[config.mk]
export PLATFORM = asap7
export DESIGN_NAME = ripple_borrow_sub_pipe_flat
export DESIGN_NICKNAME = d
export VERILOG_FILES = /design/src/rtl/ripple_borrow_sub_pipe_if.sv /design/src/rtl/ripple_borrow_sub_pipe.sv /design/src/flat_wrapper.sv
export SDC_FILE = /design/constraint.sdc
export NUM_CORES = 1
export LEC_CHECK = 0
export BUFFER_PORTS_ARGS = -buffer_cell BUFx2_ASAP7_75t_R
export CORE_ASPECT_RATIO = 0.75
export CORE_MARGIN = 1.2
export CORE_UTILIZATION = 27
export CORNER = TC
export DETAILED_ROUTE_END_ITERATION = 7
export PLACE_DENSITY_LB_ADDON = 0.25
export SETUP_SLACK_MARGIN = 15.0
export SYNTH_ARGS = -nofsm -noshare
export SYNTH_HDL_FRONTEND = slang
export SYNTH_SLANG_ARGS = --single-unit
[constraint.sdc]
# times in ps, capacitances in fF
create_clock -name clk -period 170 [get_ports clk]
set_input_delay 17 -clock clk [delete_from_list [all_inputs] [get_ports clk]]
set_output_delay 17 -clock clk [all_outputs]
set_load 5 [all_outputs]
[src/rtl/ripple_borrow_sub_pipe_if.sv]
// Operand/result bundle for the bit-pipelined ripple-borrow subtractor.
interface ripple_borrow_sub_pipe_if #(
    parameter int W = 4
);
    logic         in_valid;
    logic [W-1:0] a;
    logic [W-1:0] b;
    logic         bin;
    logic         out_valid;
    logic [W-1:0] diff;
    logic         bout;

    modport master (
        output in_valid, a, b, bin,
        input  out_valid, diff, bout
    );

    modport slave (
        input  in_valid, a, b, bin,
        output out_valid, diff, bout
    );
endinterface

[src/rtl/ripple_borrow_sub_pipe.sv]
// Bit-pipelined ripple-borrow subtractor: diff = a - b - bin (mod 2^W).
// One bit-slice per stage, registered borrow between slices, operand bits
// skewed on the way in and result bits deskewed on the way out so every
// operation emerges fully aligned exactly W cycles after it is accepted.
module ripple_borrow_sub_pipe #(
    parameter int W = 4
) (
    input  logic                     clk,
    input  logic                     rst,
    ripple_borrow_sub_pipe_if.slave  io
);

    // vld_pipe_q[s] / br_q[s] belong to the operation currently at slice s
    logic [W-1:0] vld_pipe_d, vld_pipe_q;
    logic [W-1:0] br_d, br_q;
    logic [W-1:0] d_slice;
    logic [W-1:0] bo_slice;
    logic [W-1:0] d_align;

    logic         out_valid_d, out_valid_q;
    logic [W-1:0] diff_d, diff_q;
    logic         bout_d, bout_q;

    // valid token and borrow advance one slice per clock; bin enters with slice 0
    always_comb begin
        vld_pipe_d = {vld_pipe_q[W-2:0], io.in_valid};
        br_d       = {bo_slice[W-2:0], io.bin};
    end

    // token/borrow pipeline registers
    always_ff @(posedge clk or posedge rst) begin
        if (rst) begin
            vld_pipe_q <= '0;
            br_q       <= '0;
        end else begin
            vld_pipe_q <= vld_pipe_d;
            br_q       <= br_d;
        end
    end

    for (genvar k = 0; k < W; k++) begin : g_bit
        // {a[k], b[k]} skew chain; element j lines up with slice j, so slice k
        // reads element k in the same cycle its borrow reaches br_q[k]
        logic [1:0] ab_sk_d [0:k];
        logic [1:0] ab_sk_q [0:k];
        logic       a_k, b_k;

        // shift operand bits toward slice k
        always_comb begin
            ab_sk_d[0] = {io.a[k], io.b[k]};
            for (int j = 1; j <= k; j++) ab_sk_d[j] = ab_sk_q[j-1];
        end

        // operand skew registers
        always_ff @(posedge clk or posedge rst) begin
            if (rst) begin
                for (int j = 0; j <= k; j++) ab_sk_q[j] <= '0;
            end else begin
                for (int j = 0; j <= k; j++) ab_sk_q[j] <= ab_sk_d[j];
            end
        end

        assign a_k = ab_sk_q[k][1];
        assign b_k = ab_sk_q[k][0];

        // full subtractor slice
        assign d_slice[k]  = a_k ^ b_k ^ br_q[k];
        assign bo_slice[k] = (~a_k & b_k) | (~(a_k ^ b_k) & br_q[k]);

        if (k < W-1) begin : g_dsk
            localparam int D = W-1-k;
            logic dk_d [0:D-1];
            logic dk_q [0:D-1];

            // delay early result bits until the top slice catches up
            always_comb begin
                dk_d[0] = d_slice[k];
                for (int j = 1; j < D; j++) dk_d[j] = dk_q[j-1];
            end

            // result deskew registers
            always_ff @(posedge clk or posedge rst) begin
                if (rst) begin
                    for (int j = 0; j < D; j++) dk_q[j] <= 1'b0;
                end else begin
                    for (int j = 0; j < D; j++) dk_q[j] <= dk_d[j];
                end
            end

            assign d_align[k] = dk_q[D-1];
        end else begin : g_top
            assign d_align[k] = d_slice[k];
        end
    end

    // output loads only on a valid token so diff/bout hold across bubbles
    always_comb begin
        out_valid_d = vld_pipe_q[W-1];
        diff_d      = diff_q;
        bout_d      = bout_q;
        if (vld_pipe_q[W-1]) begin
            diff_d = d_align;
            bout_d = bo_slice[W-1];
        end
    end

    // output register
    always_ff @(posedge clk or posedge rst) begin
        if (rst) begin
            out_valid_q <= 1'b0;
            diff_q      <= '0;
            bout_q      <= 1'b0;
        end else begin
            out_valid_q <= out_valid_d;
            diff_q      <= diff_d;
            bout_q      <= bout_d;
        end
    end

    assign io.out_valid = out_valid_q;
    assign io.diff      = diff_q;
    assign io.bout      = bout_q;

endmodule

[src/flat_wrapper.sv]
// flat-port wrapper written by rule: the top's interface ports become plain ports
module ripple_borrow_sub_pipe_flat 
#(
    parameter int W = 4
)
  (clk, rst, io_in_valid, io_a, io_b, io_bin, io_out_valid, io_diff, io_bout);
  ripple_borrow_sub_pipe_if #(.W(W)) io_i ();
  input  logic clk;
  input  logic rst;
  input wire logic [$bits(io_i.in_valid)-1:0] io_in_valid;
  input wire logic [$bits(io_i.a)-1:0] io_a;
  input wire logic [$bits(io_i.b)-1:0] io_b;
  input wire logic [$bits(io_i.bin)-1:0] io_bin;
  output wire logic [$bits(io_i.out_valid)-1:0] io_out_valid;
  output wire logic [$bits(io_i.diff)-1:0] io_diff;
  output wire logic [$bits(io_i.bout)-1:0] io_bout;
  assign io_i.in_valid = io_in_valid;
  assign io_i.a = io_a;
  assign io_i.b = io_b;
  assign io_i.bin = io_bin;
  assign io_out_valid = io_i.out_valid;
  assign io_diff = io_i.diff;
  assign io_bout = io_i.bout;
  ripple_borrow_sub_pipe #(.W(W)) u_core (.clk(clk), .rst(rst), .io(io_i));
endmodule
Word-level counts from Yosys, hierarchy flattened
Index checks and enable logic that the tools add are counted.
Widths: inputs -> output; s select.
{ "word_totals": {"register_bits": 40, "wordCells": 49} }
{ "classes": {"bitwise": 28} }
{ "op_table": {"columns": ["cell", "count"], "rows": [
  ["$and 1x1->1", 8],
  ["$not 1->1", 8],
  ["$xor 1x1->1", 8],
  ["$or 1x1->1", 4]
]} }

Logic depth before layout (Yosys ltp)
Gate-level depths: netlist of the first run.
{ "depth": {"word_depth": 4, "ltp_mapped": 3, "depth_no_buf": 3} }

Worst setup path after synthesis of the first run
OpenSTA, ideal clock, no wires.
{ "synth_timing": {"path_type": "reg2reg", "start": "register u_core.g_bit[3].ab_sk_q[0] (netlist name)", "end": "register u_core.diff_q[3], in the netlist u_core.io.diff[3]", "t_arrival_ps": 134.5, "setup_slack_ps": 16.5, "path_stages_with_launch": 4, "synth_period_minus_slack_ps": 153.5, "path_cell_list": "DFFASRHQNx1 > INVx1 > FAx1 > OA21x2"} }
{ "synth_between": {"elab_chain_len": 2} }
{ "synth_rtl": {"columns": ["element", "line_no", "source"], "rows": [
  ["start: declaration", "ripple_borrow_sub_pipe.sv:45", "logic [1:0] ab_sk_q [0:k];"],
  ["$xor 1x1->1 (2 in series)", "ripple_borrow_sub_pipe.sv:67", "assign d_slice[k] = a_k ^ b_k ^ br_q[k];"],
  ["named net u_core.d_align[3]", "ripple_borrow_sub_pipe.sv:18", "logic [W-1:0] d_align;"],
  ["end signal: assignment", "ripple_borrow_sub_pipe.sv:115", "diff_q <= diff_d;"],
  ["end: declaration", "ripple_borrow_sub_pipe.sv:21", "logic [W-1:0] diff_d, diff_q;"]
]} }
The timed path passes the listed nets, and every way through them passes these cells.
A chain may end at the register's enable or synchronous reset.

Worst setup path after layout of the first run
{ "layout_timing": {"start": "register u_core.diff_q[0], in the netlist u_core.io.diff[0]", "end": "output port io_diff[0]"} }
{ "layout_lines": {"columns": ["element", "line_no", "source"], "rows": [
  ["end: declaration", "flat_wrapper.sv:15", "output wire logic [$bits(io_i.diff)-1:0] io_diff;"]
]} }
No word-level cell between the ends.

==> results of run 1 <==
power by group through the flow:
stage | Sequential, mW | Combinational, mW | Clock, mW
detailed placement | 0.270 | 0.0593 | 0
global route | 0.262 | 0.0876 | 0.161
global placement | 0.269 | 0.0584 | 0
CTS | 0.261 | 0.0795 | 0.153
floorplan | 0.268 | 0.0445 | 0
finish | 0.261 | 0.0820 | 0.149
repair_timing:
item	CTS	global route
hold endpoints to repair	50	0
pin swaps	1	2
gates resized for setup	7	1
gates cloned	0	0
setup buffers	3	2
setup endpoints to repair	10	7
hold buffers	32	0
cell usage after synthesis:
cell type / n / area, sq um
INVx1: 36 / 1.575
DFFASRHQNx1: 40 / 15.16
OA21x2: 1 / 0.1021
NAND2x1: 1 / 0.08748
INVx3: 1 / 0.07290
FAx1: 4 / 0.8165
AOI21x1: 4 / 0.4666
AND2x2: 4 / 0.3499
TIEHIx1: 1 / 0.04374
per-layer routing:
metal  track usage (%)  vias up  routed length, um
M1                   -      398                  -
M2               4.972      506                 72
M3               5.169       30                108
M4               2.169        7                 24
M5              0.8929        0                  3
M6                   0        0                  0
M7                   0        -                  0
worst register-to-register path: stages (launching register included):
cell,delay (ps)
DFFASRHQNx1,66
INVx2,14
FAx1,40
OA21x2,28
worst min-delay path by stage:
stage               slack, ps  cells after the start                    endpoint         from
floorplan                   7                      0              u_core.br_q[0]       io_bin
global placement           22                      1  u_core.g_bit[1].ab_sk_d[1]      io_a[1]
detailed placement         23                      1        u_core.vld_pipe_q[0]  io_in_valid
CTS                         5                      4  u_core.g_bit[0].ab_sk_q[0]      io_b[0]
global route                2                      4  u_core.g_bit[0].ab_sk_q[0]      io_b[0]
finish                      8                      4  u_core.g_bit[0].ab_sk_q[1]      io_a[0]
per-stage QoR:
step | worst slack, ps | TNS [ps] | area (sq um) | instances
finish | -3.317 | -14.83 | 26.99 | 247
global placement | 15.46 | 0 | 23.31 | 202
detailed placement | 11.98 | 0 | 23.31 | 202
CTS | -6.494 | -28.67 | 26.80 | 245
global route | -15.40 | -68.93 | 26.99 | 247
floorplan | 16.50 | 0 | 20.38 | 131
cells by family (layout without fill, tap and decap cells):
kind of cell             Yosys count  count (layout)  synth area share [%]
adder cells (fa/ha/maj)            4               4                 4.372
buffers and inverters             37             101                 8.821
flip-flops                        40              40                 81.19
other                              1              40                0.2342
AO/OA/AOI/OAI                      5               5                 3.044
AND/OR/NAND/NOR                    5               5                 2.342
layout make-up:
type | count | area share (%)
Clock inverter | 2 | 0.5943
Clock buffer | 6 | 2.107
Tap cell | 52 | 5.619
Sequential cell | 40 | 56.19
Tie cell | 40 | 6.483
Multi-Input combinational cell | 14 | 6.753
Timing Repair Buffer | 56 | 16.05
Inverter | 37 | 6.213
state kept, by name, summed over array words and instances, names as in the netlist:
signal and flops:
u_core.g_bit.g_dsk.dk_d 3, u_core.io.bout 1, u_core.g_bit.ab_sk_d 12, u_core.d_align 2, u_core.vld_pipe_q 4, u_core.g_bit.a_k 3, u_core.g_bit.ab_sk_q 5, u_core.io.diff 4
u_core.io.out_valid 1, u_core.g_bit.g_dsk.dk_q 1, u_core.br_q 4
==> flow_metrics.py, run 1 <==
metrics = {
    "sta": {
        "setup_viol": 5,
        "fin_crit_sh_pct": 102.0,
        "worst_pin_slew_ps": 67.24,
        "whs_ps": 7.551,
        "slew_headroom_pct": 78.99,
        "max_freq_mhz": 5770,
        "rsz0062_at_grt": "true",
        "finalHoldViolCount": 0,
        "finalClockSkew_ps": 5.076,
        "final_max_slew_viol_count": 0,
        "post-route-min-period_ps": 173.3,
        "setup_slack_ps": -3.317,
    },
    "logic_synthesis": {
        "synth_seq_cells": 40,
        "synthCells": 92,
        "syn_area_per_cell_sq_um": 0.2030,
        "synth_area_sq_um": 18.68,
        "synth_seq_area_share_pct": 81.19,
        "synth_cell_types": 9,
        "yosys_warnings": 1,
    },
    "clocking": {
        "cts_root_buf": "BUFx2",
        "cts_tree": "built",
        "clk_latency_ps": 53,
        "clock_path_buffers": 2,
        "clock_sinks": 40,
        "clkSlewWorstSetupHoldPaths_ps": 37,
        "cts_inserted_buffers": 5,
        "cts_max_level": 2,
    },
    "worst_hold_path": {
        "hold_class": "in -> reg",
    },
    "finish": {
        "final_layout_size_suffix_gt1_share_pct": 36.92,
        "fin_nets": 210,
        "nFillCells": 321,
        "multi_input_area_sq_um": 1.823,
        "antenna_cells": 0,
        "regArea_sq_um": 15.16,
        "final_cell_mix": "BUFx2 (48), DFFASRHQNx1 (40), TIEHIx1 (40)",
        "layout_commonest_cell": "BUFx2",
        "area.growth.synth_to_final_pct": 44.50,
        "post-route-util_pct": 40.22,
    },
    "worst_setup_path": {
        "worstReg2RegStart": "u_core.br_q[3]",
        "rrSetupSlack_ps": 11,
        "crit_chain": "INVx1, BUFx3",
        "cp_num_buf_inv": 2,
        "worst-path-stages": 2,
        "critPathArrivalTime_ps": 156,
        "cp-startpoint": "u_core.io.diff[0]",
        "critical_path.endpoint_type": "output port",
        "critPathKind": "reg -> out",
        "crit_path_start_kind": "flip-flop",
        "reg2reg_depth": 3,
        "crit_family": "flip-flops",
        "r2r-end": "u_core.io.diff[3]",
        "critPathMaxStageDelay_ps": 67,
        "cp.required_ps": 153,
        "crit_slowest_cell": "DFFASRHQNx1",
        "worstPathMaxFanout": 2,
        "endpoint": "io_diff[0]",
    },
    "power_and_ir_drop": {
        "vdd_drop_max_v": 0.005322,
        "seq_power_share_pct": 53.0,
        "powerDensity_nw_per_um2": 18240,
        "p_int_mw": 0.3497,
        "power_frac_comb_pct": 16.7,
        "switchingPower_mw": 0.1425,
        "swShare_pct": 28.95,
        "finalPower_mw": 0.4922,
        "p_leak_nw": 14.64,
        "power_frac_clock_pct": 30.3,
    },
    "grt": {
        "grt_overflow": 0,
        "grt_pass1_wl_um": 384,
        "grt_pass1_vias": 933,
        "grt_max_degree": 23,
        "grt_usage_pct": 2.684,
    },
    "drt": {
        "drt-total-wl_um": 209,
        "drtAntennaViolNets": 0,
        "wl_per_cell_um": 0.8462,
        "vias": 941,
        "first_iter_violations": 32,
        "drtPass1Iterations": 2,
        "route.detailed.drc": 0,
        "vias_per_cell": 3.810,
    },
    "floorplan": {
        "fp-row-count": 26,
        "start_util_pct": 27.84,
        "ios": 18,
        "core_sq_um": 67.10,
        "die_x_um": 12.00,
        "die_h_um": 9.602,
        "die_area_sq_um": 115.3,
    },
    "job": {
        "drv_cap": 0,
    },
    "place": {
        "routabilityCongestion": 0.4731,
        "place_hpwl_um": 148,
        "port_buffers": 17,
    },
    "outcome": {
        "violations": "setup timing",
        "status": "finished with violations",
    },
}
Note: power is estimated with default switching activity, not from simulation.
==> run 2, diff against run 1 <==
Settings changed: BUFFER_PORTS_ARGS -buffer_cell BUFx2_ASAP7_75t_R to unset, DONT_BUFFER_PORTS set to 1, SETUP_SLACK_MARGIN 15.0 to 5.0.
==> run 2 against run 1 <==
Net effect:
- the flow now finishes without violations
- sequential power barely moved
- via count down 3.5%
- utilization is 1.3 points lower
- clock power up 7%
- global-route usage increased by 0.20 points
- wire length rose by 8.1%
- first-iteration DRC count down 72%
- fmax increased by 6.5%
- worst hold slack improved by 2.1 ps
- largest cell class unchanged
- largest power group unchanged
==> flow_metrics.py, run 2 (same netlist as run 1, synthesis figures left out) <==
metrics = {
    "worst_setup_path": {
        "critPathArrivalTime_ps": 146,
        "cp_num_buf_inv": 1,
        "critical_path.endpoint_type": "output port",
        "critPathKind": "reg -> out",
        "crit_path_start_kind": "flip-flop",
        "worstPathMaxFanout": 2,
        "crit_family": "flip-flops",
        "crit_chain": "INVx2",
        "crit_slowest_cell": "DFFASRHQNx1",
        "critPathMaxStageDelay_ps": 70,
        "cp.required_ps": 153,
        "rrSetupSlack_ps": 11,
    },
    "grt": {
        "grt_usage_pct": 2.886,
        "grt_pass1_vias": 954,
        "grt_max_degree": 41,
        "grt_overflow": 0,
        "grt_pass1_wl_um": 410,
    },
    "sta": {
        "finalClockSkew_ps": 4.591,
        "rsz0062_at_grt": "true",
        "fin_crit_sh_pct": 95.77,
        "slew_headroom_pct": 64.34,
        "finalHoldViolCount": 0,
        "post-route-min-period_ps": 162.8,
        "setup_slack_ps": 7.190,
        "max_freq_mhz": 6142,
        "worst_pin_slew_ps": 114.1,
        "final_max_slew_viol_count": 0,
        "setup_viol": 0,
    },
    "drt": {
        "wl_m3_um": 109,
        "vias_per_cell": 3.847,
        "drt-total-wl_um": 226,
        "first_iter_violations": 9,
        "vias": 908,
        "drtAntennaViolNets": 0,
        "wl_per_cell_um": 0.9576,
        "wl_m2_um": 89,
        "drtPass1Iterations": 2,
        "m4_length_um": 25,
        "route.detailed.drc": 0,
    },
    "place": {
        "port_buffers": 0,
        "pre_cts_ws_ps": 12.91,
        "placed_cell_area_sq_um": 21.99,
        "dp_cells": 184,
        "place_hpwl_um": 128.5,
        "routabilityCongestion": 0.4829,
    },
    "power_and_ir_drop": {
        "powerDensity_nw_per_um2": 18760,
        "p_leak_nw": 13.59,
        "vdd_drop_max_v": 0.004636,
    },
    "finish": {
        "layout_commonest_cell": "BUFx2",
        "final_cell_mix": "BUFx2 (47), DFFASRHQNx1 (40), TIEHIx1 (40)",
        "largest_reg_flops": 12,
        "fin_cells": 236,
        "antenna_cells": 0,
        "post-route-util_pct": 38.90,
        "design_area_sq_um": 26.10,
        "final_layout_size_suffix_gt1_share_pct": 35.33,
        "area.growth.synth_to_final_pct": 39.73,
        "fin_nets": 199,
    },
    "outcome": {
        "status": "finished, final reports clean",
    },
    "clocking": {
        "cts_max_level": 2,
        "clock_sinks": 40,
        "clock_path_buffers": 2,
        "clkSlewWorstSetupHoldPaths_ps": 36,
        "cts_tree": "built",
        "clk_latency_ps": 52,
        "cts_inserted_buffers": 5,
        "cts_root_buf": "BUFx2",
    },
    "floorplan": {
        "fp-row-count": 26,
        "start_util_pct": 27.84,
        "core_sq_um": 67.10,
        "die_x_um": 12.00,
        "die_area_sq_um": 115.3,
        "die_h_um": 9.602,
        "ios": 18,
    },
    "job": {
        "drv_cap": 0,
    },
    "worst_hold_path": {
        "hold_class": "in -> reg",
    },
}
-- run 2: layout make-up --
| class | count | area, sq um |
|---|---|---|
| clock inverter | 1 | 0.07290 |
| sequential | 40 | 15.16 |
| tap | 52 | 1.516 |
| clock buffer | 7 | 0.7144 |
| inverter | 37 | 1.735 |
| tie | 40 | 1.750 |
| fill | 327 | 41.00 |
| multi-input combinational | 14 | 1.823 |
| timing repair buffer | 45 | 3.324 |
-- run 2: per-layer routing --
layer,vias to the layer above,track usage (%),share of wire (%)
M1,376,-,-
M2,500,5.367,39
M3,30,5.500,48
M4,2,2.339,11
M5,0,1.004,0.44
M6,0,0,0
M7,-,0,0
-- run 2: what timing repair did --
item / 4_1_cts / 5_1_grt
hold buffers: 42 / 0
gates resized for setup: 5 / 1
setup buffers: 1 / 1
endpoints found under the hold margin: 50 / 0
setup endpoints to repair: 5 / 6
-- run 2: worst paths after layout --
kind,startpoint,to,cells past startpoint
max,u_core.io.bout,io_bout,1
min,io_b[2],u_core.g_bit[2].ab_sk_d[2],4
max reg2reg,u_core.g_bit[3].ab_sk_q[0],u_core.io.diff[3],3
min reg2reg,u_core.g_bit[2].ab_sk_d[3],u_core.g_bit[2].ab_sk_d[1],1
max in group asynchronous,rst,u_core.io.bout,4
min in group asynchronous,rst,u_core.g_bit[2].ab_sk_d[2],4
-- run 2: where the power goes --
part	switching [mW]	internal [mW]	leakage (nW)
clock network	0.0868	0.0717	0.895
registers	0.0115	0.251	7.25
logic	0.0404	0.0279	5.45
-- run 2: metrics by stage --
stage / hold slack, ps / setup TNS (ps) / power [mW]
2_1_floorplan: 6.624 / 0 / 0.3130
3_3_place_gp: 6.673 / 0 / 0.3165
3_5_place_dp: 6.674 / 0 / 0.3173
4_1_cts: 6.668 / 0 / 0.4901
5_1_grt: 4.010 / -10.46 / 0.5080
6_report: 9.627 / 0 / 0.4895
==> run 3, diff against run 2 <==
Settings changed: PLACE_DENSITY_LB_ADDON 0.25 to 0.3.
==> run 3 against run 2 <==
Net effect:
- non-clock buffer count unchanged
- final area shrank 0.22%
- critical path depth stayed put
- count of clock-buffer cells in the layout unchanged
- total power shrank 2.7%
- sequential cell count is the same
- highest routed layer unchanged
- sequential power hardly changed
- largest power group unchanged
- via count up 1.8%
- clock skew is 0.29 ps higher
- combinational power increased by 0.6%
==> flow_metrics.py, run 3 (same netlist as run 1, synthesis figures left out) <==
metrics = {
    "outcome": {
        "status": "finished, final reports clean",
    },
    "clocking": {
        "cts_root_buf": "BUFx2",
        "cts_max_level": 2,
        "cts_tree": "built",
        "clk_latency_ps": 53,
        "clock_path_buffers": 2,
        "cts_inserted_buffers": 5,
        "clkSlewWorstSetupHoldPaths_ps": 35,
        "clock_sinks": 40,
    },
    "worst_setup_path": {
        "critPathMaxStageDelay_ps": 70,
        "worstPathMaxFanout": 2,
        "cp.required_ps": 153,
        "crit_family": "flip-flops",
        "critical_path.endpoint_type": "output port",
        "crit_chain": "INVx2",
        "crit_slowest_cell": "DFFASRHQNx1",
        "critPathArrivalTime_ps": 147,
        "crit_path_start_kind": "flip-flop",
        "rrSetupSlack_ps": 12,
        "critPathKind": "reg -> out",
        "cp_num_buf_inv": 1,
    },
    "grt": {
        "grt_overflow": 0,
        "grt_max_degree": 41,
        "grt_pass1_vias": 1009,
        "grt_usage_pct": 2.868,
        "grt_pass1_wl_um": 416,
    },
    "sta": {
        "rsz0062_at_grt": "true",
        "tns_ps": 0,
        "finalHoldViolCount": 0,
        "post-route-min-period_ps": 163.5,
        "final_max_slew_viol_count": 0,
        "finalClockSkew_ps": 4.883,
        "fin_crit_sh_pct": 96.20,
        "slew_headroom_pct": 63.73,
        "worst_pin_slew_ps": 116.1,
        "setup_viol": 0,
        "max_freq_mhz": 6114,
    },
    "drt": {
        "drtAntennaViolNets": 0,
        "wl_m3_um": 121,
        "drt-total-wl_um": 228,
        "m4_length_um": 23,
        "wl_per_cell_um": 0.9661,
        "drtPass1Iterations": 3,
        "top_layer": "M5",
        "vias": 924,
        "first_iter_violations": 51,
        "wl_m2_um": 81,
        "route.detailed.drc": 0,
        "vias_per_cell": 3.915,
    },
    "finish": {
        "antenna_cells": 0,
        "final_layout_size_suffix_gt1_share_pct": 36.41,
        "largest_reg_flops": 12,
        "final_cell_mix": "BUFx2 (48), DFFASRHQNx1 (40), TIEHIx1 (40)",
        "area.growth.synth_to_final_pct": 39.42,
        "fin_nets": 199,
        "nFillCells": 317,
        "layout_commonest_cell": "BUFx2",
        "fin_cells": 236,
    },
    "floorplan": {
        "die_x_um": 12.00,
        "die_area_sq_um": 115.3,
        "die_h_um": 9.602,
        "fp-row-count": 26,
        "start_util_pct": 27.84,
        "core_sq_um": 67.10,
        "ios": 18,
    },
    "power_and_ir_drop": {
        "power_frac_clock_pct": 30.4,
        "vdd_drop_max_v": 0.003713,
        "power_frac_comb_pct": 14.4,
        "switchingPower_mw": 0.1390,
        "powerDensity_nw_per_um2": 18300,
        "swShare_pct": 29.18,
        "seq_power_share_pct": 55.2,
        "p_leak_nw": 13.50,
        "p_int_mw": 0.3375,
        "finalPower_mw": 0.4765,
    },
    "place": {
        "routabilityCongestion": 0.4874,
        "place_hpwl_um": 127.8,
        "port_buffers": 0,
        "dp_cells": 184,
    },
    "job": {
        "drv_cap": 0,
    },
    "worst_hold_path": {
        "hold_class": "in -> reg",
    },
}
run 3: changes by cell type in the layout (fill, tap and decap cells not counted):
cell   delta
INVx1     -2
INVx2     +2
BUFx2     +1
BUFx8     -1
INVx3     -1
INVx4     +1
run 3: stage by stage:
stage | instance area [sq um] | hold slack (ps) | util [%] | setup WS (ps)
floorplan | 20.38 | 6.624 | - | 16.50
global placement | 21.99 | 6.673 | 32.77 | 15.69
detailed placement | 21.99 | 6.673 | 32.77 | 12.13
CTS | 25.91 | 7.109 | 38.61 | 4.179
global route | 26.04 | 3.432 | 38.81 | -3.367
finish | 26.04 | 9.632 | 38.81 | 6.453
run 3: repair_timing:
| item | CTS | global route |
|---|---|---|
| hold buffers | 42 | 0 |
| setup buffers | 1 | 1 |
| pin swaps | 0 | 1 |
| gates resized for setup | 5 | 3 |
| gates cloned | 0 | 0 |
| endpoints found under the hold margin | 50 | 0 |
| endpoints found under the setup margin | 5 | 7 |
run 3: worst reg2reg max path, delay by kind of cell, from the launching register on:
kind,cells,stage delay [ps]
DFF,1,66
adders and majority gates,1,39
AOI/OAI and AO/OA,1,27
buffers and inverters,1,14
run 3: cell type report:
type | instances | area [sq um] | share of cell area, %
Clock inverter | 1 | 0.08748 | 0.3359
Clock buffer | 7 | 0.6124 | 2.352
Timing Repair Buffer | 45 | 3.324 | 12.77
Sequential cell | 40 | 15.16 | 58.23
Tie cell | 40 | 1.750 | 6.719
Tap cell | 52 | 1.516 | 5.823
Multi-Input combinational cell | 14 | 1.823 | 6.999
Inverter | 37 | 1.764 | 6.775
run 3: final timing paths:
path                            depth (start not counted)                    endpoint                           from
worst max register to register                          3           u_core.io.diff[3]                 u_core.br_q[3]
worst max-delay path                                    1                  io_diff[3]              u_core.io.diff[3]
min in group asynchronous                               4        u_core.vld_pipe_q[0]                            rst
worst min-delay path                                    4  u_core.g_bit[0].ab_sk_q[1]                        io_a[0]
max in group asynchronous                               4           u_core.io.diff[1]                            rst
worst min register to register                          1           u_core.d_align[1]  u_core.g_bit[1].g_dsk.dk_d[0]
run 3: per-layer routing:
layer  global-route usage [%]  vias to the layer above
M7                          0                        -
M6                          0                        0
M5                     0.8929                        0
M4                      2.136                        4
M3                      5.860                       34
M2                      5.158                      510
M1                          -                      376
run 3: power by group through the flow:
stage               registers (mW)  clock network [mW]  logic [mW]
floorplan                    0.268                   0      0.0445
global placement             0.269                   0      0.0474
detailed placement           0.269                   0      0.0480
CTS                          0.263               0.146      0.0663
global route                 0.264               0.158      0.0737
finish                       0.263               0.145      0.0687
